The PDK used here is IHP SG13G2 with a modified .lib file: the timing, capacitance and power values were changed, while the .lef, .gds and wire RC files are unchanged. All results below are for the modified .lib, and differ from what the original PDK gives.

[config.mk]
export PLATFORM = ihp-sg13g2
export DESIGN_NAME = nbadr_sched_flat
export DESIGN_NICKNAME = d
export VERILOG_FILES = /design/src/rtl/nbadr_sched_if.sv /design/src/rtl/nbadr_sched.sv /design/src/flat_wrapper.sv
export SDC_FILE = /design/constraint.sdc
export NUM_CORES = 1
export LEC_CHECK = 0
export ABC_AREA = 0
export BUFFER_PORTS_ARGS = -buffer_cell sg13g2_buf_2
export CORE_AREA = 20 20 109 112
export DETAILED_ROUTE_END_ITERATION = 6
export DIE_AREA = 0 0 129 132
export LIB_FILES = /design/modified/sg13g2_stdcell_typ_1p20V_25C.lib
export MAX_ROUTING_LAYER = Metal4
export PLACE_DENSITY = 0.67
export SLEW_MARGIN = 20
export SYNTH_ARGS = -nofsm -noshare
export SYNTH_HDL_FRONTEND = slang
export SYNTH_SLANG_ARGS = --single-unit
export TNS_END_PERCENT = 50
[constraint.sdc]
create_clock -name CLK -period 1.1 [get_ports CLK]
set_clock_uncertainty 0.1 [all_clocks]
set_input_delay 0.22 -clock CLK [delete_from_list [all_inputs] [get_ports CLK]]
set_output_delay 0.22 -clock CLK [all_outputs]
set_load 0.02 [all_outputs]
[src/rtl/nbadr_sched_if.sv]
// Bundle of request, select and status signals between the L1A/readout control,
// the write-port scheduler and the next-block allocator.
interface nbadr_sched_if #(
  parameter int CYC_W = 8
);
  logic             LCT_REQ;
  logic             NL1A_REQ;
  logic [3:0]       NL1A_IN;
  logic             YL1A_REQ;
  logic [3:0]       YL1A_IN;
  logic             FB_REQ;
  logic [3:0]       FB_IN;
  logic             SCAFULL;
  logic             PATHASEL;
  logic             PATHBSEL;
  logic             PATHCSEL;
  logic             PATHDSEL;
  logic             NBSEL;
  logic             WRENA;
  logic [3:0]       NL1A_ADR;
  logic [3:0]       YL1A_ADR;
  logic [3:0]       FB_ADR;
  logic             NL1A_BUSY;
  logic             YL1A_BUSY;
  logic             FB_BUSY;
  logic             LCT_DROP;
  logic [2:0]       OVFL;
  logic [CYC_W-1:0] GRANT_CNT;

  modport master (
    output LCT_REQ, NL1A_REQ, NL1A_IN, YL1A_REQ, YL1A_IN, FB_REQ, FB_IN, SCAFULL,
    input  PATHASEL, PATHBSEL, PATHCSEL, PATHDSEL, NBSEL, WRENA,
           NL1A_ADR, YL1A_ADR, FB_ADR, NL1A_BUSY, YL1A_BUSY, FB_BUSY,
           LCT_DROP, OVFL, GRANT_CNT
  );

  modport slave (
    input  LCT_REQ, NL1A_REQ, NL1A_IN, YL1A_REQ, YL1A_IN, FB_REQ, FB_IN, SCAFULL,
    output PATHASEL, PATHBSEL, PATHCSEL, PATHDSEL, NBSEL, WRENA,
           NL1A_ADR, YL1A_ADR, FB_ADR, NL1A_BUSY, YL1A_BUSY, FB_BUSY,
           LCT_DROP, OVFL, GRANT_CNT
  );
endinterface

[src/rtl/nbadr_sched.sv]
// Shares the single next-block memory write port between LCT allocation, no-L1A
// release, yes-L1A mark and readout free-block, one 3-cycle write at a time.
module nbadr_sched #(
  parameter int CYC_W = 8
) (
  input logic         CLK,
  input logic         RST_N,
  nbadr_sched_if.slave bus
);
  typedef enum logic [1:0] {IDLE, SETUP, WRITE, RECOVER} state_t;
  typedef enum logic [1:0] {P_LCT, P_NL1A, P_YL1A, P_FB} path_t;

  state_t           state_q, state_d;
  path_t            grant_q, grant_d;
  logic [1:0]       rr_last_q, rr_last_d;
  logic             lct_pend_q, lct_pend_d;
  logic             lct_drop_q, lct_drop_d;
  logic [2:0]       busy_q, busy_d;
  logic [2:0][3:0]  adr_q, adr_d;
  logic [2:0]       ovfl_q, ovfl_d;
  logic [CYC_W-1:0] cnt_q, cnt_d;

  logic [2:0]       req;
  logic [2:0][3:0]  req_in;
  logic [2:0]       clr;
  logic             clr_lct;
  logic [1:0]       cand1, cand2;
  logic             sel_active;

  // Holding-register index 0/1/2 = NL1A/YL1A/FB, matching the OVFL bit order.
  assign req    = {bus.FB_REQ, bus.YL1A_REQ, bus.NL1A_REQ};
  assign req_in = {bus.FB_IN, bus.YL1A_IN, bus.NL1A_IN};

  function automatic logic [1:0] rr_next(input logic [1:0] idx);
    return (idx == 2'd2) ? 2'd0 : idx + 2'd1;
  endfunction

  assign cand1 = rr_next(rr_last_q);
  assign cand2 = rr_next(cand1);

  always_comb begin
    state_d    = state_q;
    grant_d    = grant_q;
    rr_last_d  = rr_last_q;
    lct_pend_d = lct_pend_q;
    lct_drop_d = 1'b0;
    busy_d     = busy_q;
    adr_d      = adr_q;
    ovfl_d     = ovfl_q;
    cnt_d      = cnt_q;
    clr        = '0;
    clr_lct    = 1'b0;

    unique case (state_q)
      IDLE: begin
        if (lct_pend_q) begin
          if (bus.SCAFULL) begin
            clr_lct    = 1'b1;
            lct_drop_d = 1'b1;
          end else begin
            grant_d = P_LCT;
            state_d = SETUP;
          end
        end else if (busy_q[cand1]) begin
          grant_d   = path_t'(cand1 + 2'd1);
          rr_last_d = cand1;
          state_d   = SETUP;
        end else if (busy_q[cand2]) begin
          grant_d   = path_t'(cand2 + 2'd1);
          rr_last_d = cand2;
          state_d   = SETUP;
        end else if (busy_q[rr_last_q]) begin
          grant_d = path_t'(rr_last_q + 2'd1);
          state_d = SETUP;
        end
      end
      SETUP: state_d = WRITE;
      WRITE: begin
        state_d = RECOVER;
        cnt_d   = cnt_q + 1'b1;
        unique case (grant_q)
          P_LCT:  clr_lct = 1'b1;
          P_NL1A: clr[0]  = 1'b1;
          P_YL1A: clr[1]  = 1'b1;
          P_FB:   clr[2]  = 1'b1;
        endcase
      end
      RECOVER: state_d = IDLE;
    endcase

    // A register being released this cycle is free for a new request.
    for (int i = 0; i < 3; i++) begin
      if (clr[i]) busy_d[i] = 1'b0;
      if (req[i]) begin
        if (busy_q[i] && !clr[i]) begin
          ovfl_d[i] = 1'b1;
        end else begin
          adr_d[i]  = req_in[i];
          busy_d[i] = 1'b1;
        end
      end
    end

    if (clr_lct) lct_pend_d = 1'b0;
    if (bus.LCT_REQ) begin
      if (lct_pend_q && !clr_lct) lct_drop_d = 1'b1;
      else                        lct_pend_d = 1'b1;
    end
  end

  always_ff @(posedge CLK or negedge RST_N) begin
    if (!RST_N) begin
      state_q    <= IDLE;
      grant_q    <= P_LCT;
      rr_last_q  <= 2'd2;
      lct_pend_q <= 1'b0;
      lct_drop_q <= 1'b0;
      busy_q     <= '0;
      adr_q      <= '0;
      ovfl_q     <= '0;
      cnt_q      <= '0;
    end else begin
      state_q    <= state_d;
      grant_q    <= grant_d;
      rr_last_q  <= rr_last_d;
      lct_pend_q <= lct_pend_d;
      lct_drop_q <= lct_drop_d;
      busy_q     <= busy_d;
      adr_q      <= adr_d;
      ovfl_q     <= ovfl_d;
      cnt_q      <= cnt_d;
    end
  end

  // Selects decode straight from state so an async reset drops them at once.
  assign sel_active    = (state_q == SETUP) || (state_q == WRITE);
  assign bus.PATHASEL  = sel_active && (grant_q == P_LCT);
  assign bus.PATHBSEL  = sel_active && (grant_q == P_NL1A);
  assign bus.PATHCSEL  = sel_active && (grant_q == P_YL1A);
  assign bus.PATHDSEL  = sel_active && (grant_q == P_FB);
  assign bus.NBSEL     = bus.PATHASEL;
  assign bus.WRENA     = (state_q == WRITE);
  assign bus.NL1A_ADR  = adr_q[0];
  assign bus.YL1A_ADR  = adr_q[1];
  assign bus.FB_ADR    = adr_q[2];
  assign bus.NL1A_BUSY = busy_q[0];
  assign bus.YL1A_BUSY = busy_q[1];
  assign bus.FB_BUSY   = busy_q[2];
  assign bus.LCT_DROP  = lct_drop_q;
  assign bus.OVFL      = ovfl_q;
  assign bus.GRANT_CNT = cnt_q;
endmodule

[src/flat_wrapper.sv]
// flat-port wrapper written by rule: the top's interface ports become plain ports
module nbadr_sched_flat 
#(
  parameter int CYC_W = 8
)
  (CLK, RST_N, bus_LCT_REQ, bus_NL1A_REQ, bus_NL1A_IN, bus_YL1A_REQ, bus_YL1A_IN, bus_FB_REQ, bus_FB_IN, bus_SCAFULL, bus_PATHASEL, bus_PATHBSEL, bus_PATHCSEL, bus_PATHDSEL, bus_NBSEL, bus_WRENA, bus_NL1A_ADR, bus_YL1A_ADR, bus_FB_ADR, bus_NL1A_BUSY, bus_YL1A_BUSY, bus_FB_BUSY, bus_LCT_DROP, bus_OVFL, bus_GRANT_CNT);
  nbadr_sched_if #(.CYC_W(CYC_W)) bus_i ();
  input logic CLK;
  input logic RST_N;
  input wire logic [$bits(bus_i.LCT_REQ)-1:0] bus_LCT_REQ;
  input wire logic [$bits(bus_i.NL1A_REQ)-1:0] bus_NL1A_REQ;
  input wire logic [$bits(bus_i.NL1A_IN)-1:0] bus_NL1A_IN;
  input wire logic [$bits(bus_i.YL1A_REQ)-1:0] bus_YL1A_REQ;
  input wire logic [$bits(bus_i.YL1A_IN)-1:0] bus_YL1A_IN;
  input wire logic [$bits(bus_i.FB_REQ)-1:0] bus_FB_REQ;
  input wire logic [$bits(bus_i.FB_IN)-1:0] bus_FB_IN;
  input wire logic [$bits(bus_i.SCAFULL)-1:0] bus_SCAFULL;
  output wire logic [$bits(bus_i.PATHASEL)-1:0] bus_PATHASEL;
  output wire logic [$bits(bus_i.PATHBSEL)-1:0] bus_PATHBSEL;
  output wire logic [$bits(bus_i.PATHCSEL)-1:0] bus_PATHCSEL;
  output wire logic [$bits(bus_i.PATHDSEL)-1:0] bus_PATHDSEL;
  output wire logic [$bits(bus_i.NBSEL)-1:0] bus_NBSEL;
  output wire logic [$bits(bus_i.WRENA)-1:0] bus_WRENA;
  output wire logic [$bits(bus_i.NL1A_ADR)-1:0] bus_NL1A_ADR;
  output wire logic [$bits(bus_i.YL1A_ADR)-1:0] bus_YL1A_ADR;
  output wire logic [$bits(bus_i.FB_ADR)-1:0] bus_FB_ADR;
  output wire logic [$bits(bus_i.NL1A_BUSY)-1:0] bus_NL1A_BUSY;
  output wire logic [$bits(bus_i.YL1A_BUSY)-1:0] bus_YL1A_BUSY;
  output wire logic [$bits(bus_i.FB_BUSY)-1:0] bus_FB_BUSY;
  output wire logic [$bits(bus_i.LCT_DROP)-1:0] bus_LCT_DROP;
  output wire logic [$bits(bus_i.OVFL)-1:0] bus_OVFL;
  output wire logic [$bits(bus_i.GRANT_CNT)-1:0] bus_GRANT_CNT;
  assign bus_i.LCT_REQ = bus_LCT_REQ;
  assign bus_i.NL1A_REQ = bus_NL1A_REQ;
  assign bus_i.NL1A_IN = bus_NL1A_IN;
  assign bus_i.YL1A_REQ = bus_YL1A_REQ;
  assign bus_i.YL1A_IN = bus_YL1A_IN;
  assign bus_i.FB_REQ = bus_FB_REQ;
  assign bus_i.FB_IN = bus_FB_IN;
  assign bus_i.SCAFULL = bus_SCAFULL;
  assign bus_PATHASEL = bus_i.PATHASEL;
  assign bus_PATHBSEL = bus_i.PATHBSEL;
  assign bus_PATHCSEL = bus_i.PATHCSEL;
  assign bus_PATHDSEL = bus_i.PATHDSEL;
  assign bus_NBSEL = bus_i.NBSEL;
  assign bus_WRENA = bus_i.WRENA;
  assign bus_NL1A_ADR = bus_i.NL1A_ADR;
  assign bus_YL1A_ADR = bus_i.YL1A_ADR;
  assign bus_FB_ADR = bus_i.FB_ADR;
  assign bus_NL1A_BUSY = bus_i.NL1A_BUSY;
  assign bus_YL1A_BUSY = bus_i.YL1A_BUSY;
  assign bus_FB_BUSY = bus_i.FB_BUSY;
  assign bus_LCT_DROP = bus_i.LCT_DROP;
  assign bus_OVFL = bus_i.OVFL;
  assign bus_GRANT_CNT = bus_i.GRANT_CNT;
  nbadr_sched #(.CYC_W(CYC_W)) u_core (.CLK(CLK), .RST_N(RST_N), .bus(bus_i));
endmodule
[ihp-sg13g2_excerpts/config.mk]
# Some lines of ihp-sg13g2/config.mk
# A value set with ?= is a default, which the design's own settings replace.
export DONT_USE_CELLS += \
sg13g2_lgcp_1 \
sg13g2_sighold \
sg13g2_slgcp_1 \
sg13g2_dfrbp_2
export CORE_MARGIN ?= 17.5
export PLACE_DENSITY ?= 0.65
export MIN_ROUTING_LAYER    ?= Metal2
export MAX_ROUTING_LAYER    ?= Metal5
[ihp-sg13g2_excerpts/tech.lef]
# Some lines of ihp-sg13g2/lef/sg13g2_tech.lef
LAYER Metal2
  TYPE ROUTING ;
  DIRECTION VERTICAL ;
  PITCH 0.48 ;
  WIDTH 0.20 ;
END Metal2
LAYER Metal3
  TYPE ROUTING ;
  DIRECTION HORIZONTAL ;
  PITCH 0.42 ;
  WIDTH 0.20 ;
END Metal3
LAYER Metal4
  TYPE ROUTING ;
  DIRECTION VERTICAL ;
  PITCH 0.48 ;
  WIDTH 0.20 ;
END Metal4
LAYER Metal5
  TYPE ROUTING ;
  DIRECTION HORIZONTAL ;
  PITCH 0.42 ;
  WIDTH 0.20 ;
END Metal5
# Some lines of ihp-sg13g2/lef/sg13g2_stdcell.lef
SITE CoreSite
  CLASS CORE ;
  SIZE 0.48 BY 3.78 ;
END CoreSite
[ihp-sg13g2_excerpts/setRC.tcl]
# Some lines of ihp-sg13g2/setRC.tcl
# Resistance in kohm and capacitance in pF, per um of wire. Final timing uses extracted values instead.
set_layer_rc -layer Metal2 -resistance 2.53519E-03 -capacitance 1.69121E-04
set_layer_rc -layer Metal3 -resistance 1.54329E-03 -capacitance 1.82832E-04
set_layer_rc -layer Metal4 -resistance 6.31424E-04 -capacitance 1.66454E-04
set_layer_rc -layer Metal5 -resistance 6.84051E-04 -capacitance 8.57431E-05
set_wire_rc -signal -resistance 2.07259E-03 -capacitance 1.73072E-04
set_wire_rc -clock -resistance 2.48603E-03 -capacitance 1.44812E-04
[ihp-sg13g2_excerpts/modified/cells.lib]
/* Modified .lib (not the original IHP SG13G2 values) */
/* Excerpt of the modified library that the flow read. It holds, for a selection of cell families,
   the type with the most total area after synthesis of run 1. It also covers part of the worst
   setup path after layout of run 1. Delay tables are given for some arcs of that path, cut to the
   rows and columns near its slews and loads. Of an arc's conditions, only those that set its delay
   on the path are kept. The other tables are samples, cut to their first index points. Everything
   else is left out. */
/* /design/modified/sg13g2_stdcell_typ_1p20V_25C.lib (modified) */
library (sg13g2_stdcell_typ_1p20V_25C) {
  delay_model : table_lookup;
  capacitive_load_unit (1,pf);
  leakage_power_unit : "1pW";
  time_unit : "1ns";
  voltage_unit : "1V";
  nom_voltage : 1.2;
  power_lut_template (POWER_7x7ds1) {
    variable_1 : input_transition_time;
    variable_2 : total_output_net_capacitance;
  }
  lu_table_template (TIMING_DELAY_7x7ds1) {
    variable_1 : input_net_transition;
    variable_2 : total_output_net_capacitance;
  }
  power_lut_template (passive_POWER_7x1ds1) {
    variable_1 : input_transition_time;
  }
  cell (sg13g2_a21o_1) {
    area : 12.7008;
    cell_leakage_power : 140.883;
    pin (X) {
      direction : "output";
      function : "((A1*A2)+B1)";
      max_capacitance : 0.3;
      timing () {
        related_pin : "A1";
        timing_sense : positive_unate;
        timing_type : combinational;
        cell_rise (TIMING_DELAY_7x7ds1) {
          index_1 ("0.0186, 0.0966, 0.174");
          index_2 ("0.001, 0.0234, 0.039");
          values ( \
            "0.0605765, 0.113595, 0.146605", \
            "0.0874822, 0.140594, 0.173588", \
            "0.10655, 0.160504, 0.193524" \
          );
        }
      }
    }
    pin (A1) {
      direction : "input";
      capacitance : 0.00312522;
      rise_capacitance : 0.00311648;
      fall_capacitance : 0.00313397;
    }
    pin (A2) {
      direction : "input";
      capacitance : 0.00322844;
      rise_capacitance : 0.0032791;
      fall_capacitance : 0.00317777;
    }
    pin (B1) {
      direction : "input";
      capacitance : 0.00302637;
      rise_capacitance : 0.00310035;
      fall_capacitance : 0.00295241;
    }
  }
  cell (sg13g2_and2_1) {
    area : 9.072;
    cell_leakage_power : 82.566;
    pin (X) {
      direction : "output";
      function : "(A*B)";
      max_capacitance : 0.3;
      timing () {
        related_pin : "A";
        timing_sense : positive_unate;
        timing_type : combinational;
        cell_rise (TIMING_DELAY_7x7ds1) {
          index_1 ("0.0186, 0.0966");
          index_2 ("0.001, 0.0234");
          values ( \
            "0.0470712, 0.0959082", \
            "0.0699259, 0.119454" \
          );
        }
      }
    }
    pin (A) {
      direction : "input";
      capacitance : 0.00241543;
      rise_capacitance : 0.00241715;
      fall_capacitance : 0.0024137;
    }
    pin (B) {
      direction : "input";
      capacitance : 0.00240931;
      rise_capacitance : 0.00246002;
      fall_capacitance : 0.0023586;
    }
  }
  cell (sg13g2_buf_1) {
    area : 7.2576;
    cell_leakage_power : 86.0473;
    pin (X) {
      direction : "output";
      function : "A";
      max_capacitance : 0.3;
    }
    pin (A) {
      direction : "input";
      capacitance : 0.00210495;
      rise_capacitance : 0.00213224;
      fall_capacitance : 0.00207767;
    }
  }
  cell (sg13g2_buf_8) {
    area : 23.5872;
    pin (X) {
      direction : "output";
      function : "A";
      max_capacitance : 2.4;
      timing () {
        related_pin : "A";
        timing_sense : positive_unate;
        timing_type : combinational;
        cell_fall (TIMING_DELAY_7x7ds1) {
          index_1 ("0.0186, 0.0966, 0.174");
          index_2 ("0.001, 0.1872, 0.312");
          values ( \
            "0.0636712, 0.12987, 0.165945", \
            "0.1012, 0.168621, 0.204756", \
            "0.126186, 0.195793, 0.231943" \
          );
        }
      }
    }
    pin (A) {
      direction : "input";
      capacitance : 0.00796618;
      rise_capacitance : 0.00809923;
      fall_capacitance : 0.00783313;
    }
  }
  cell (sg13g2_dfrbpq_1) {
    area : 48.9888;
    cell_leakage_power : 270.573;
    pin (Q) {
      direction : "output";
      function : "IQ";
      max_capacitance : 0.3;
    }
    pin (CLK) {
      direction : "input";
      capacitance : 0.00335131;
      rise_capacitance : 0.00359291;
      fall_capacitance : 0.00306944;
      internal_power () {
        rise_power (passive_POWER_7x1ds1) {
          index_1 ("0.0186, 0.0966, 0.174");
          values ( \
            "0.0117096, 0.0113001, 0.0113281" \
          );
        }
      }
    }
    pin (D) {
      direction : "input";
      capacitance : 0.00171774;
      rise_capacitance : 0.00170553;
      fall_capacitance : 0.00172996;
    }
    pin (RESET_B) {
      direction : "input";
      capacitance : 0.00615486;
      rise_capacitance : 0.00616687;
      fall_capacitance : 0.00614484;
    }
    ff (IQ,IQN) {
      clear : "RESET_B'";
      clocked_on : "CLK";
      next_state : "D";
    }
  }
  cell (sg13g2_dfrbpq_2) {
    area : 50.8032;
    pin (Q) {
      direction : "output";
      function : "IQ";
      max_capacitance : 0.6;
      timing () {
        related_pin : "CLK";
        timing_sense : non_unate;
        timing_type : rising_edge;
        cell_fall (TIMING_DELAY_7x7ds1) {
          index_1 ("0.0186, 0.0966, 0.174");
          index_2 ("0.001, 0.0468");
          values ( \
            "0.116757, 0.160418", \
            "0.143061, 0.186672", \
            "0.160782, 0.204389" \
          );
        }
      }
    }
    pin (CLK) {
      direction : "input";
      capacitance : 0.00336266;
      rise_capacitance : 0.00360467;
      fall_capacitance : 0.00308031;
    }
    pin (D) {
      direction : "input";
      capacitance : 0.00172217;
      rise_capacitance : 0.00171013;
      fall_capacitance : 0.00173422;
    }
    pin (RESET_B) {
      direction : "input";
      capacitance : 0.00620817;
      rise_capacitance : 0.00622071;
      fall_capacitance : 0.00619773;
    }
    ff (IQ,IQN) {
      clear : "RESET_B'";
      clocked_on : "CLK";
      next_state : "D";
    }
  }
  cell (sg13g2_inv_1) {
    area : 5.4432;
    cell_leakage_power : 49.1425;
    pin (Y) {
      direction : "output";
      function : "!(A)";
      max_capacitance : 0.3;
      timing () {
        related_pin : "A";
        timing_sense : negative_unate;
        timing_type : combinational;
        cell_rise (TIMING_DELAY_7x7ds1) {
          index_1 ("0.0186, 0.0966, 0.174");
          index_2 ("0.001, 0.0234");
          values ( \
            "0.0141896, 0.0585789", \
            "0.027485, 0.0878915", \
            "0.0341269, 0.111111" \
          );
        }
      }
    }
    pin (A) {
      direction : "input";
      capacitance : 0.00255203;
      rise_capacitance : 0.00259809;
      fall_capacitance : 0.00250598;
    }
  }
  cell (sg13g2_mux2_1) {
    area : 18.144;
    cell_leakage_power : 155.194;
    pin (X) {
      direction : "output";
      function : "(!S*A0)+(S*A1)";
      max_capacitance : 0.3;
      timing () {
        related_pin : "A0";
        timing_sense : positive_unate;
        timing_type : combinational;
        cell_rise (TIMING_DELAY_7x7ds1) {
          index_1 ("0.0186, 0.0966, 0.174");
          index_2 ("0.001, 0.0234");
          values ( \
            "0.0839835, 0.159055", \
            "0.121735, 0.19716", \
            "0.147425, 0.2238" \
          );
        }
      }
      internal_power () {
        related_pin : "S";
        rise_power (POWER_7x7ds1) {
          index_1 ("0.0186, 0.0966");
          index_2 ("0.001, 0.0234, 0.039");
          values ( \
            "0.0084414, 0.00879535, 0.00882093", \
            "0.00835645, 0.00869246, 0.00874677" \
          );
        }
      }
    }
    pin (A0) {
      direction : "input";
      capacitance : 0.00314202;
      rise_capacitance : 0.00319;
      fall_capacitance : 0.00309403;
    }
    pin (A1) {
      direction : "input";
      capacitance : 0.00325961;
      rise_capacitance : 0.0033074;
      fall_capacitance : 0.00321182;
    }
    pin (S) {
      direction : "input";
      capacitance : 0.00570685;
      rise_capacitance : 0.00575915;
      fall_capacitance : 0.00565455;
    }
  }
  cell (sg13g2_nand2_1) {
    area : 7.2576;
    cell_leakage_power : 64.9965;
    pin (Y) {
      direction : "output";
      function : "!(A*B)";
      max_capacitance : 0.3;
      timing () {
        related_pin : "A";
        timing_sense : negative_unate;
        timing_type : combinational;
        cell_rise (TIMING_DELAY_7x7ds1) {
          index_1 ("0.0186, 0.0966, 0.174");
          index_2 ("0.001, 0.0234");
          values ( \
            "0.0247626, 0.0946777", \
            "0.0476391, 0.141169", \
            "0.0590554, 0.178006" \
          );
        }
      }
    }
    pin (A) {
      direction : "input";
      capacitance : 0.00352083;
      rise_capacitance : 0.00357172;
      fall_capacitance : 0.00346995;
    }
    pin (B) {
      direction : "input";
      capacitance : 0.00363331;
      rise_capacitance : 0.00377716;
      fall_capacitance : 0.00348944;
    }
  }
  cell (sg13g2_nor3_1) {
    area : 9.072;
    cell_leakage_power : 55.1488;
    pin (Y) {
      direction : "output";
      function : "!(A+B+C)";
      max_capacitance : 0.3;
    }
    pin (A) {
      direction : "input";
      capacitance : 0.00292065;
      rise_capacitance : 0.00288103;
      fall_capacitance : 0.00296027;
    }
    pin (B) {
      direction : "input";
      capacitance : 0.00293159;
      rise_capacitance : 0.00292227;
      fall_capacitance : 0.00294092;
    }
    pin (C) {
      direction : "input";
      capacitance : 0.0028118;
      rise_capacitance : 0.00288689;
      fall_capacitance : 0.0027367;
    }
  }
  cell (sg13g2_nor3_2) {
    area : 16.3296;
    pin (Y) {
      direction : "output";
      function : "!(A+B+C)";
      max_capacitance : 0.6;
      timing () {
        related_pin : "C";
        timing_sense : negative_unate;
        timing_type : combinational;
        cell_rise (TIMING_DELAY_7x7ds1) {
          index_1 ("0.0186, 0.0966, 0.174");
          index_2 ("0.001, 0.0468, 0.078");
          values ( \
            "0.0356494, 0.195215, 0.300884", \
            "0.0535361, 0.217786, 0.324008", \
            "0.0645191, 0.241355, 0.347533" \
          );
        }
      }
    }
    pin (A) {
      direction : "input";
      capacitance : 0.0055869;
      rise_capacitance : 0.00552309;
      fall_capacitance : 0.00565071;
    }
    pin (B) {
      direction : "input";
      capacitance : 0.00557925;
      rise_capacitance : 0.00557765;
      fall_capacitance : 0.00558084;
    }
    pin (C) {
      direction : "input";
      capacitance : 0.00540469;
      rise_capacitance : 0.00557086;
      fall_capacitance : 0.00523852;
    }
  }
  cell (sg13g2_o21ai_1) {
    area : 9.072;
    cell_leakage_power : 73.4512;
    pin (Y) {
      direction : "output";
      function : "!((A1+A2)*B1)";
      max_capacitance : 0.3;
      timing () {
        related_pin : "A1";
        timing_sense : negative_unate;
        timing_type : combinational;
        cell_rise (TIMING_DELAY_7x7ds1) {
          index_1 ("0.0186, 0.0966");
          index_2 ("0.001, 0.0234, 0.039");
          values ( \
            "0.070852, 0.237045, 0.350843", \
            "0.101069, 0.271394, 0.385492" \
          );
        }
      }
    }
    pin (A1) {
      direction : "input";
      capacitance : 0.00374242;
      rise_capacitance : 0.00384524;
      fall_capacitance : 0.0036396;
    }
    pin (A2) {
      direction : "input";
      capacitance : 0.00370807;
      rise_capacitance : 0.00391557;
      fall_capacitance : 0.00350056;
    }
    pin (B1) {
      direction : "input";
      capacitance : 0.00356269;
      rise_capacitance : 0.00366258;
      fall_capacitance : 0.0034628;
    }
  }
  cell (sg13g2_or2_1) {
    area : 9.072;
    cell_leakage_power : 106.852;
    pin (X) {
      direction : "output";
      function : "(A+B)";
      max_capacitance : 0.3;
      timing () {
        related_pin : "A";
        timing_sense : positive_unate;
        timing_type : combinational;
        cell_rise (TIMING_DELAY_7x7ds1) {
          index_1 ("0.0186, 0.0966");
          index_2 ("0.001, 0.0234, 0.039");
          values ( \
            "0.0546757, 0.118671, 0.160801", \
            "0.0907245, 0.155227, 0.197409" \
          );
        }
      }
    }
    pin (A) {
      direction : "input";
      capacitance : 0.00283906;
      rise_capacitance : 0.00282819;
      fall_capacitance : 0.00284992;
    }
    pin (B) {
      direction : "input";
      capacitance : 0.00264169;
      rise_capacitance : 0.0027013;
      fall_capacitance : 0.00258206;
    }
  }
  cell (sg13g2_xnor2_1) {
    area : 14.5152;
    cell_leakage_power : 177.238;
    pin (Y) {
      direction : "output";
      function : "!(A^B)";
      max_capacitance : 0.3;
      timing () {
        related_pin : "B";
        timing_sense : positive_unate;
        timing_type : combinational;
        when : "A";
        cell_fall (TIMING_DELAY_7x7ds1) {
          index_1 ("0.0186, 0.0966");
          index_2 ("0.001, 0.0234");
          values ( \
            "0.0640265, 0.145239", \
            "0.0925226, 0.175883" \
          );
        }
      }
      internal_power () {
        related_pin : "B";
        rise_power (POWER_7x7ds1) {
          index_1 ("0.0186, 0.0966");
          index_2 ("0.001, 0.0234, 0.039");
          values ( \
            "0.00930695, 0.00926827, 0.00905712", \
            "0.00891244, 0.00909689, 0.00905207" \
          );
        }
      }
    }
    pin (A) {
      direction : "input";
      capacitance : 0.00624019;
      rise_capacitance : 0.00627703;
      fall_capacitance : 0.00620335;
    }
    pin (B) {
      direction : "input";
      capacitance : 0.00564802;
      rise_capacitance : 0.00567167;
      fall_capacitance : 0.00562438;
    }
  }
}
Results with the modified .lib:
-- The excerpt's cells in the synthesized netlist of run 1
- instances and area (library cell ; number ; area (um^2)):
    dfrbpq_1 ; 34 ; 1665.6
    mux2_1 ; 13 ; 235.9
    xnor2_1 ; 7 ; 101.6
    a21o_1 ; 6 ; 76.2
    nor3_1 ; 7 ; 63.5
    o21ai_1 ; 7 ; 63.5
    inv_1 ; 11 ; 59.9
    nand2_1 ; 7 ; 50.8
    and2_1 ; 4 ; 36.3
    or2_1 ; 2 ; 18.1
    buf_1 ; 2 ; 14.5
    other types (13) ; 30 ; 317.5
    all cells ; 130 ; 2703.5

-- Slew, load and delay along the final worst setup path of run 1
Loads are pin plus wire capacitance. Wire resistance can move a delay away from a plain table lookup.
- path type: register -> output
- clock arrival at the launching flip-flop: 0.2165 ns
- arcs (library cell ; timing arc ; transitions ; wire delay to the input (ns) ; input transition (ns) ; load capacitance (pF) ; cell delay (ns)):
    dfrbpq_2 ; CLK->Q ; rise->fall ; 0.0000 ; 0.0402 ; 0.0171 ; 0.1393
    buf_8 ; A->X ; fall->fall ; 0.0002 ; 0.0273 ; 0.0106 ; 0.0712
    xnor2_1 ; B->Y ; fall->fall ; 0.0002 ; 0.0201 ; 0.0192 ; 0.1304
    buf_4 ; A->X ; fall->fall ; 0.0003 ; 0.1156 ; 0.0134 ; 0.1158
    nor3_2 ; C->Y ; fall->rise ; 0.0001 ; 0.0287 ; 0.0107 ; 0.0717
    buf_8 ; A->X ; rise->rise ; 0.0001 ; 0.0787 ; 0.0230 ; 0.0946
- arrival: 0.8408 ns
- data required time: 0.7800 ns
- setup slack: -0.0608 ns

Results with the modified .lib:
==> results of run 1 <==
area by class of cell:
class	count	area share, %
flip-flops and latches	34	46.3
repair buffers	67	18.6
multi-input cells	83	27.5
clock buffers	15	6.04
inverters	11	1.66
power breakdown:
group / internal [mW] / total (mW) / switching (mW)
Sequential: 2.39 / 2.62 / 0.233
Combinational: 0.848 / 1.63 / 0.779
Clock: 0.549 / 0.862 / 0.313
Total: 3.78 / 5.11 / 1.32
worst min path at each step:
stage	cells after the start	to	slack [ns]
finish	2	u_core.lct_pend_q	0.04
global route	2	u_core.lct_pend_q	0.02
CTS	2	u_core.lct_pend_q	0.03
detailed placement	1	u_core.bus.OVFL[0]	0.1
global placement	1	u_core.bus.OVFL[0]	0.09
floorplan	1	u_core.state_q[0]	0.11
cell families after synthesis:
logic type                count (synthesis)  synth area share, %
xor gates and xnor gates                  9                 4.83
AOI/OAI and AO/OA                        18                 7.25
DFF                                      34                 61.6
muxes                                    13                 8.72
and+or+nand+nor                          43                 14.8
buffers and inverters                    13                 2.75
metrics by stage:
step	hold WS [ns]	worst slack, ns	TNS, ns
after floorplan	0.107	0.0914	0
after global placement	0.0933	0.0829	0
after global routing	0.0207	-0.110	-0.501
final	0.0410	-0.0608	-0.173
after CTS	0.0323	-0.0438	-0.117
after detailed placement	0.0960	0.0466	0
cells in the final DEF (no fill, tap or decap), drive strengths merged:
cell type and n:
and2 4, and3 1, a21oi 3, nand2 9
nand4 2, nand3 5, nor2b 3, a221oi 2
inv 11, o21ai 7, nand3b 2, nor2 2
nand2b 5, nor3 7, xor2 2, or2 2
mux2 13, xnor2 7, and4 1, dfrbpq 34
buf 82, a21o 6
sequential cells by signal, indices dropped and copies added (netlist names):
signal and count:
u_core.bus.GRANT_CNT 8, u_core.bus.FB_ADR 4, u_core.bus.NL1A_ADR 4, u_core.bus.YL1A_ADR 4, u_core.bus.OVFL 3, u_core.busy_q 3
u_core.grant_q 2, u_core.rr_last_q 2, u_core.state_q 2, u_core.bus.LCT_DROP 1, u_core.lct_pend_q 1
layer usage:
layer,part of all wire (%),GRT usage [%],up-vias,wire [um]
Metal5,0,-,-,0
Metal4,0.95,0,0,49
Metal3,48,7.58,12,2490
Metal2,51,9.97,496,2640
Metal1,-,-,626,-
repair_timing:
action,4_1_cts,5_1_grt
resized for setup,7,5
endpoints found under the setup margin,5,18
pin swaps,3,6
hold endpoints to repair,0,0
setup buffers,3,4
critical path, stage by stage, from the launching register on:
cell and delay, ns:
dfrbpq_2 0.14, buf_8 0.07, xnor2_1 0.13, buf_4 0.12, nor3_2 0.07, buf_8 0.09
==> metrics.txt, run 1 <==
status=finished, violations left; failing checks=negative setup slack; post-route setup slack=-0.0608 ns; die area=17000 sq um; Worst Setup EP=bus_PATHBSEL; power density cells=between 1000 and 1500 nW/um^2; fin crit share=106%; I/O pins=52; largest net degree at the start of global routing=9; Max Cap Viol=0; register area=1670 sq um; most frequent cell after synthesis=dfrbpq_1; WP data arrival=roughly 0.84 ns; H-tree depth=3; routability-driven placement congestion ratio=between 0.6 and 0.7; Reg2Reg Launch Point=u_core.state_q[0]; cell area after placement=between 3000 and 4000 sq um; CP endpoint kind=output port; post-route insts no fill=210; worst setup path class=reg2out; Ant. Diodes=0; Total GRT Usage=between 5 and 6%; Synth cell types=24; unrepaired setup endpoints after global routing=true; vias in the first global route=1245; Final HPWL DP=between 4000 and 5000 um; max-fanout violation count=0; Synth top area share=around three fifths; multi-input logic area=about 990 sq um; f_max=about 860 MHz; Well-Tap Cells=0; Max VDD drop=between 5 and 6 mV; Worst-path clk slew=around 0.040 ns; Startpoint Class=flop; fin nets=between 200 and 250; Initial DRC Count=48; DIE HEIGHT=between 100 and 150 um; Worst EP required=just under 0.8 ns; ranking of synthesized cells by area=dfrbpq_1, mux2_1, xnor2_1, a21o_1, nor3_1; worst min path class=in2reg; CP startpoint=u_core.state_q[0]; minimum clock period=around 1.2 ns; worst slew pin tran=0.218 ns; initial core utilization=35.0%; reg2reg end=u_core.bus.FB_ADR[1]; Final ANT Viol Nets=0; core area=between 7000 and 8000 sq um; R2R setup slack=about 0.050 ns; design area=~3600 sq um; final hold violation count=0; cell count after synthesis=130; Filler Cell Count=around 460; Layout Area Growth over Synthesis=33.4%; Seq cells post-synth=34; most frequent cells after synthesis=dfrbpq_1, mux2_1, inv_1; Routed wire per std cell=approximately 25 um; grt ovf=0; clock root cell=buf_4; Pre-antenna DRT Iters=4; first-pass GRT wire length=7750 um; Lkg Pwr=between 150 and 200 nW; share of cells above drive strength 1=roughly 39%; CTS Sinks=34; Rel. slew slack=between 90% and 100%; initial antenna violation count=0; PortBufs=between 50 and 60; syn nets=approximately 150; Post-Place Cells=around 190; final count of pins violating max slew=0; final routed DRC violation total=0; WL final=approximately 5200 um; Yosys warning count=1; Clock Latency Late Sink=about 0.22 ns; R2R depth=6; Vias per Instance=5.40; Num CTS Buffers=9; syn_area_per_cell=slightly above 20 sq um; Seq/Total Area, Yosys=61.6%; hold path start=bus_LCT_REQ; routed via count=1134; biggest area consumer among synthesized cells=dfrbpq_1; Most used DFF post-synth=dfrbpq_1; CTS Hold Bufs=0; # rows=23; CTS tree=done; synthesized area=about 2700 sq um; total power=around 5.1 mW; clock tree buffer depth=2; critical path peak fanout=4; die width=approximately 130 um; final setup vio count=5; Core Util, Final=a little under half
Note: power is estimated with default switching activity, not from simulation.
==> run 2, diff against run 1 <==
--- a/config.mk
+++ b/config.mk
@@ -5,14 +5,14 @@
 export SDC_FILE = /design/constraint.sdc
 export NUM_CORES = 1
 export LEC_CHECK = 0
-export ABC_AREA = 0
+export ABC_AREA = 1
 export BUFFER_PORTS_ARGS = -buffer_cell sg13g2_buf_2
-export CORE_AREA = 20 20 109 112
+export CORE_AREA = 20 20 104 124
 export DETAILED_ROUTE_END_ITERATION = 6
-export DIE_AREA = 0 0 129 132
+export DIE_AREA = 0 0 124 144
 export LIB_FILES = /design/modified/sg13g2_stdcell_typ_1p20V_25C.lib
 export MAX_ROUTING_LAYER = Metal4
-export PLACE_DENSITY = 0.67
+export PLACE_DENSITY = 0.66
 export SLEW_MARGIN = 20
 export SYNTH_ARGS = -nofsm -noshare
 export SYNTH_HDL_FRONTEND = slang
Results with the modified .lib:
==> run 2 against run 1 <==
  * The run now ends clean
  * Register-to-register slack better by 0.04 ns
  * Maximum frequency up 13%
  * Clock power up 2%
  * Cell count up 16%
  * Via count up 14%
  * Sequential cell count unchanged
  * Design area up 1.2%
  * Sequential power up 2%
  * Synthesized cell count up 32%
  * Critical path depth down 1
  * Setup slack better by 0.14 ns
  * Critical endpoint is now bus_PATHASEL
  * Largest power group unchanged
==> metrics.txt, run 2 <==
Worst-path clk slew=0.04 ns (about the same); Well-Tap Cells=0 (unchanged); DIE HEIGHT=144 um (+9.1%); # rows=26 (+13%); reg2reg end=u_core.bus.GRANT_CNT[7]; Worst EP required=0.78 ns (about the same); f_max=976 MHz (+13%); fin nets=259 (+15%); routed via count=1292 (+14%); Reg2Reg Launch Point=u_core.state_q[1]; final routed DRC violation total=0 (unchanged); Min Hold Slack=0.0253 ns (-0.0157 ns); Layout Area Growth over Synthesis=26.2%; share of cells above drive strength 1=33.6% (-5.0 points); H-tree depth=3 (unchanged); commonest non-fill, non-tap cell in the layout=buf_2; Vias per Instance=5.30 (-1.9%); CTS tree=done; die width=124 um (-3.9%); worst slew pin tran=0.193 ns (-0.0257 ns); Filler Cell Count=513 (+12%); Ant. Diodes=0 (unchanged); WL final=5530 um (+6.9%); routability-driven placement congestion ratio=0.649 (-6.8%); worst min path class=in2reg; die area=17900 sq um (+4.9%); cell count after synthesis=171 (+32%); clock tree buffer depth=2 (unchanged); initial core utilization=35.2% (+0.22 points); most frequent cells after synthesis=dfrbpq_1, nor2_1, inv_1, a21oi_1, nor3_1; Total GRT Usage=6.17% (+0.19 points); Pre-antenna DRT Iters=4 (unchanged); clock root cell=buf_4; biggest area consumer among synthesized cells=dfrbpq_1; final setup vio count=0 (-5); Synth top area share=57.6% (-4.0 points); total power=5.29 mW (+3.5%); CTS Sinks=34 (unchanged); Startpoint Class=flop; ranking of synthesized cells by area=dfrbpq_1, nor2_1, mux2_1, a21oi_1, inv_1; pre-CTS setup slack=0.111 ns (+0.0642 ns); Most used DFF post-synth=dfrbpq_1; Initial DRC Count=58 (+21%); first-pass GRT wire length=8460 um (+9.1%); initial antenna violation count=0 (unchanged); fin crit share=93.1% (-12 points); largest net degree at the start of global routing=9 (unchanged); unrepaired setup endpoints after global routing=false; CP endpoint kind=output port; Seq/Total Area, Yosys=57.6% (-4.0 points); critical path peak fanout=5 (+1); Max Cap Viol=0 (unchanged); Clock Latency Late Sink=0.22 ns (about the same); WP data arrival=0.70 ns (-0.14 ns); Rel. slew slack=92.3% (+1.0 points); Seq cells post-synth=34 (unchanged); Final ANT Viol Nets=0 (unchanged); CP startpoint=u_core.state_q[0]; vias in the first global route=1342 (+7.8%); PortBufs=51 (unchanged); Yosys warning count=1 (unchanged); core area=8210 sq um (+6.3%); Final HPWL DP=4390 um (+6.3%); worst setup path class=reg2out; most frequent cells in the layout=buf_2, dfrbpq_1, nor2_1; post-route setup slack=0.0759 ns (+0.137 ns); Core Util, Final=44.5% (-2.2 points); Max VDD drop=6.81 mV (+34%); Min-Delay Path Depth=3 (+1); minimum clock period=1.02 ns (-0.137 ns); R2R setup slack=0.09 ns (+0.04 ns); power density cells=1450 nW/um^2 (+2.3%); hold path start=bus_LCT_REQ; final count of pins violating max slew=0 (unchanged); Synth cell types=19 (-21%); synthesized area=2890 sq um (+7.0%); setup TNS=0 ns (+0.173 ns); Hold Path Sink=u_core.lct_pend_q; final hold violation count=0 (unchanged); grt ovf=0 (unchanged); syn_area_per_cell=16.9 sq um (-19%); status=finished clean; Num CTS Buffers=9 (unchanged); syn nets=190 (+28%); I/O pins=52 (unchanged); CTS Hold Bufs=0 (unchanged); max reg flops=8 (unchanged); most frequent cell after synthesis=dfrbpq_1; Routed wire per std cell=22.7 um (-8.0%); Lkg Pwr=172 nW (+6.5%); max-fanout violation count=0 (unchanged); R2R depth=12 (+6)
## run 2: cell types whose count changed after synthesis, sizes merged, moves of 3 or more
| cell | before | now |
|---|---|---|
| nor3 | 7 | 14 |
| inv | 11 | 32 |
| o21ai | 7 | 0 |
| xnor2 | 7 | 2 |
| nor2b | 3 | 12 |
| nand2 | 9 | 6 |
| a21o | 6 | 0 |
| nor2 | 2 | 34 |
| and2 | 4 | 1 |
| a21oi | 3 | 19 |
| nand2b | 5 | 0 |
| nand3 | 5 | 0 |
## run 2: layout make-up
type                       count  area (sq um)  share of cell area [%]
sequential                    34          1670                    45.6
inverter                      32           178                    4.87
clock buffer                  15           218                    5.97
timing repair buffer          59           543                    14.9
multi-input combinational    104          1050                    28.6
## run 2: worst max-delay path, cell delays in order, from the launching register on
cell      delay (ns)
dfrbpq_1        0.15
nor2b_1         0.10
nor2_2          0.05
nor2b_1         0.07
buf_2           0.12
## run 2: worst max-delay path by stage
stage,slack [ns],depth (start not counted),endpoint
after global routing,0.003,4,bus_PATHASEL
after detailed placement,0.11,11,u_core.bus.GRANT_CNT[7]
after CTS,0.05,12,u_core.bus.GRANT_CNT[7]
after floorplan,0.13,5,bus_PATHASEL
final,0.08,4,bus_PATHASEL
after global placement,0.14,11,u_core.bus.GRANT_CNT[7]
## run 2: layer usage
| layer | wire, um | global-route usage (%) | vias to the layer above |
|---|---|---|---|
| Metal5 | 0 | - | - |
| Metal3 | 2410 | 7.00 | 18 |
| Metal1 | - | - | 709 |
| Metal4 | 119 | 0 | 0 |
| Metal2 | 3000 | 11.3 | 565 |
## run 2: kinds of logic after synthesis
logic type | share of synthesized area (%)
xor gates and xnor gates | 2.01
and+or+nand+nor | 20.1
buffers and inverters | 6.40
DFF | 57.6
AOI/OAI and AO/OA | 6.34
muxes | 7.53
## run 2: what timing repair did
| item | 4_1_cts | 5_1_grt |
|---|---|---|
| pin swaps | 1 | 0 |
| cloned | 0 | 0 |
| resized for setup | 0 | 2 |
| setup buffers | 3 | 0 |
| endpoints found under the setup margin | 5 | 6 |
## run 2: per-stage QoR
step / cells / cell area, sq um
after global routing: 244 / 3650
after floorplan: 171 / 2890
after detailed placement: 226 / 3390
final: 244 / 3650
after CTS: 244 / 3640
after global placement: 226 / 3390
## run 2: report_power, final
| part | internal (mW) | switching, mW |
|---|---|---|
| sequential | 2.45 | 0.229 |
| combinational | 0.764 | 0.971 |
| clock | 0.549 | 0.327 |
| total | 3.76 | 1.53 |
==> run 3, diff against run 2 <==
--- a/config.mk
+++ b/config.mk
@@ -12,7 +12,7 @@
 export DIE_AREA = 0 0 124 144
 export LIB_FILES = /design/modified/sg13g2_stdcell_typ_1p20V_25C.lib
 export MAX_ROUTING_LAYER = Metal4
-export PLACE_DENSITY = 0.66
+export PLACE_DENSITY = 0.62
 export SLEW_MARGIN = 20
 export SYNTH_ARGS = -nofsm -noshare
 export SYNTH_HDL_FRONTEND = slang
Results with the modified .lib:
==> run 3 against run 2 <==
  * Setup slack worse by 0.016 ns
  * Combinational power hardly changed
  * Utilization is 0.15 points higher
  * Clock power is 0.6% lower
  * Non-clock buffer count is 1 higher
  * Global-route usage is 0.16 points lower
  * Hold slack better by 0.0048 ns
  * Register-to-register slack hardly changed
  * Via count is 4.5% lower
  * Sequential power hardly changed
  * Power is 0.36% lower
  * Maximum frequency is 1.5% lower
  * Critical path type unchanged
  * Largest power group unchanged
==> metrics.txt, run 3 (synthesis results as in run 2) <==
Worst EP required=0.78 ns (about the same); commonest non-fill, non-tap cell in the layout=buf_2; CTS tree=done; Final HPWL DP=4350 um (-0.85%); clock root cell=buf_4; routability-driven placement congestion ratio=0.620 (-4.6%); Psw=1.50 mW (-1.6%); Ant. Diodes=0 (unchanged); sw frac=28.5% (-0.37 points); die width=124 um (unchanged); Well-Tap Cells=0 (unchanged); total power=5.27 mW (-0.36%); routed via count=1234 (-4.5%); pre-CTS setup slack=0.108 ns (-0.00316 ns); status=finished clean; final setup vio count=0 (unchanged); fin crit share=94.5% (+1.4 points); Num CTS Buffers=9 (unchanged); post-route insts no fill=245 (+0.41%); minimum clock period=1.04 ns (+0.0155 ns); worst setup path class=reg2out; Worst-path clk slew=0.04 ns (about the same); worst min path class=in2reg; first-pass GRT wire length=8240 um (-2.6%); # rows=26 (unchanged); Max VDD drop=19.5 mV (+190%); max reg flops=8 (unchanged); Clock Latency Late Sink=0.22 ns (about the same); core area=8210 sq um (unchanged); final hold violation count=0 (unchanged); initial antenna violation count=0 (unchanged); Lkg Pwr=171 nW (-0.51%); CTS Sinks=34 (unchanged); grt ovf=0 (unchanged); H-tree depth=3 (unchanged); Core Util, Final=44.6% (+0.15 points); max-fanout violation count=0 (unchanged); setup TNS=0 ns (unchanged); final routed DRC violation total=0 (unchanged); Vias per Instance=5.04 (-4.9%); Pre-antenna DRT Iters=4 (unchanged); DIE HEIGHT=144 um (unchanged); largest net degree at the start of global routing=9 (unchanged); share of cells above drive strength 1=33.5% (-0.14 points); PortBufs=51 (unchanged); power density cells=1440 nW/um^2 (-0.71%); final count of pins violating max slew=0 (unchanged); CP endpoint kind=output port; Post-Place Cells=226 (unchanged); Startpoint Class=flop; sequential power share=50.7% (about the same); worst slew pin tran=0.194 ns (+0.00169 ns); WL final=5420 um (-2.1%); Layout Area Growth over Synthesis=26.6%; Total GRT Usage=6.01% (-0.16 points); Initial DRC Count=33 (-43%); fin nets=260 (+0.39%); post-route setup slack=0.0604 ns (-0.0155 ns); Final ANT Viol Nets=0 (unchanged); clock tree buffer depth=2 (unchanged); clock share of power=16.5% (about the same); I/O pins=52 (unchanged); vias in the first global route=1242 (-7.5%); Comb power frac=32.7% (about the same); Routed wire per std cell=22.1 um (-2.5%); critical path peak fanout=5 (unchanged); Rel. slew slack=92.3% (about the same); f_max=962 MHz (-1.5%); Int Power=3.77 mW (+0.15%); initial core utilization=35.2% (unchanged); WP data arrival=0.72 ns (+0.02 ns); die area=17900 sq um (unchanged); most frequent cells in the layout=buf_2, dfrbpq_1, nor2_1; Max Cap Viol=0 (unchanged)
-- run 3: cell count changes in the layout (fill, tap and decap cells not counted) --
| cell | change |
|---|---|
| buf_1 | +1 |
| buf_2 | -1 |
| buf_4 | +1 |
-- run 3: worst max-delay path, cell delays in order (launching register included) --
cell and delay [ns]:
dfrbpq_1 0.15, nor2b_1 0.11, nor2_2 0.06, nor2b_1 0.07
buf_2 0.11
-- run 3: path summary, 6_finish.rpt --
| path | cells past startpoint | slack (ns) | startpoint | end |
|---|---|---|---|---|
| worst min register to register | 2 | 0.09 | u_core.bus.OVFL[0] | u_core.bus.OVFL[0] |
| worst min-delay path | 3 | 0.03 | bus_LCT_REQ | u_core.lct_pend_q |
| min in group asynchronous | 1 | 0.10 | RST_N | u_core.bus.YL1A_ADR[0] |
| worst max-delay path | 4 | 0.06 | u_core.state_q[0] | bus_PATHASEL |
| worst max register to register | 12 | 0.08 | u_core.state_q[1] | u_core.bus.GRANT_CNT[6] |
| max in group asynchronous | 2 | 0.54 | RST_N | u_core.state_q[1] |
-- run 3: through the flow --
step | cell area, sq um | hold WS, ns
finish | 3660 | 0.0301
global route | 3660 | 0.00661
CTS | 3640 | 0.0182
detailed placement | 3390 | 0.0868
global placement | 3390 | 0.0848
floorplan | 2890 | 0.0792
-- run 3: repair_timing --
item | 4_1_cts | 5_1_grt
setup endpoints to repair | 5 | 1
hold buffers | 0 | 0
setup buffers | 2 | 2
pin swaps | 1 | 0
gates cloned | 0 | 0
gates resized for setup | 1 | 1
endpoints found under the hold margin | 0 | 0
-- run 3: cell type report --
cell class,instances,area (sq um)
fillers,519,4550
flip-flops and latches,34,1670
inverters,32,178
clock buffers,15,218
repair buffers,60,555
multi-input cells,104,1050
-- run 3: metal layers --
metal	track usage [%]	routed length, um	vias to the layer above
Metal5	-	0	-
Metal4	0	29	0
Metal3	6.24	2140	8
Metal2	11.7	3240	513
Metal1	-	-	713
-- run 3: power groups by stage --
stage | clock (mW) | combinational [mW] | sequential, mW
after global placement | 0 | 1.67 | 2.70
final | 0.871 | 1.73 | 2.67
after floorplan | 0 | 0.896 | 2.86
after global routing | 0.950 | 1.89 | 2.73
after CTS | 0.898 | 1.74 | 2.68
after detailed placement | 0 | 1.67 | 2.71
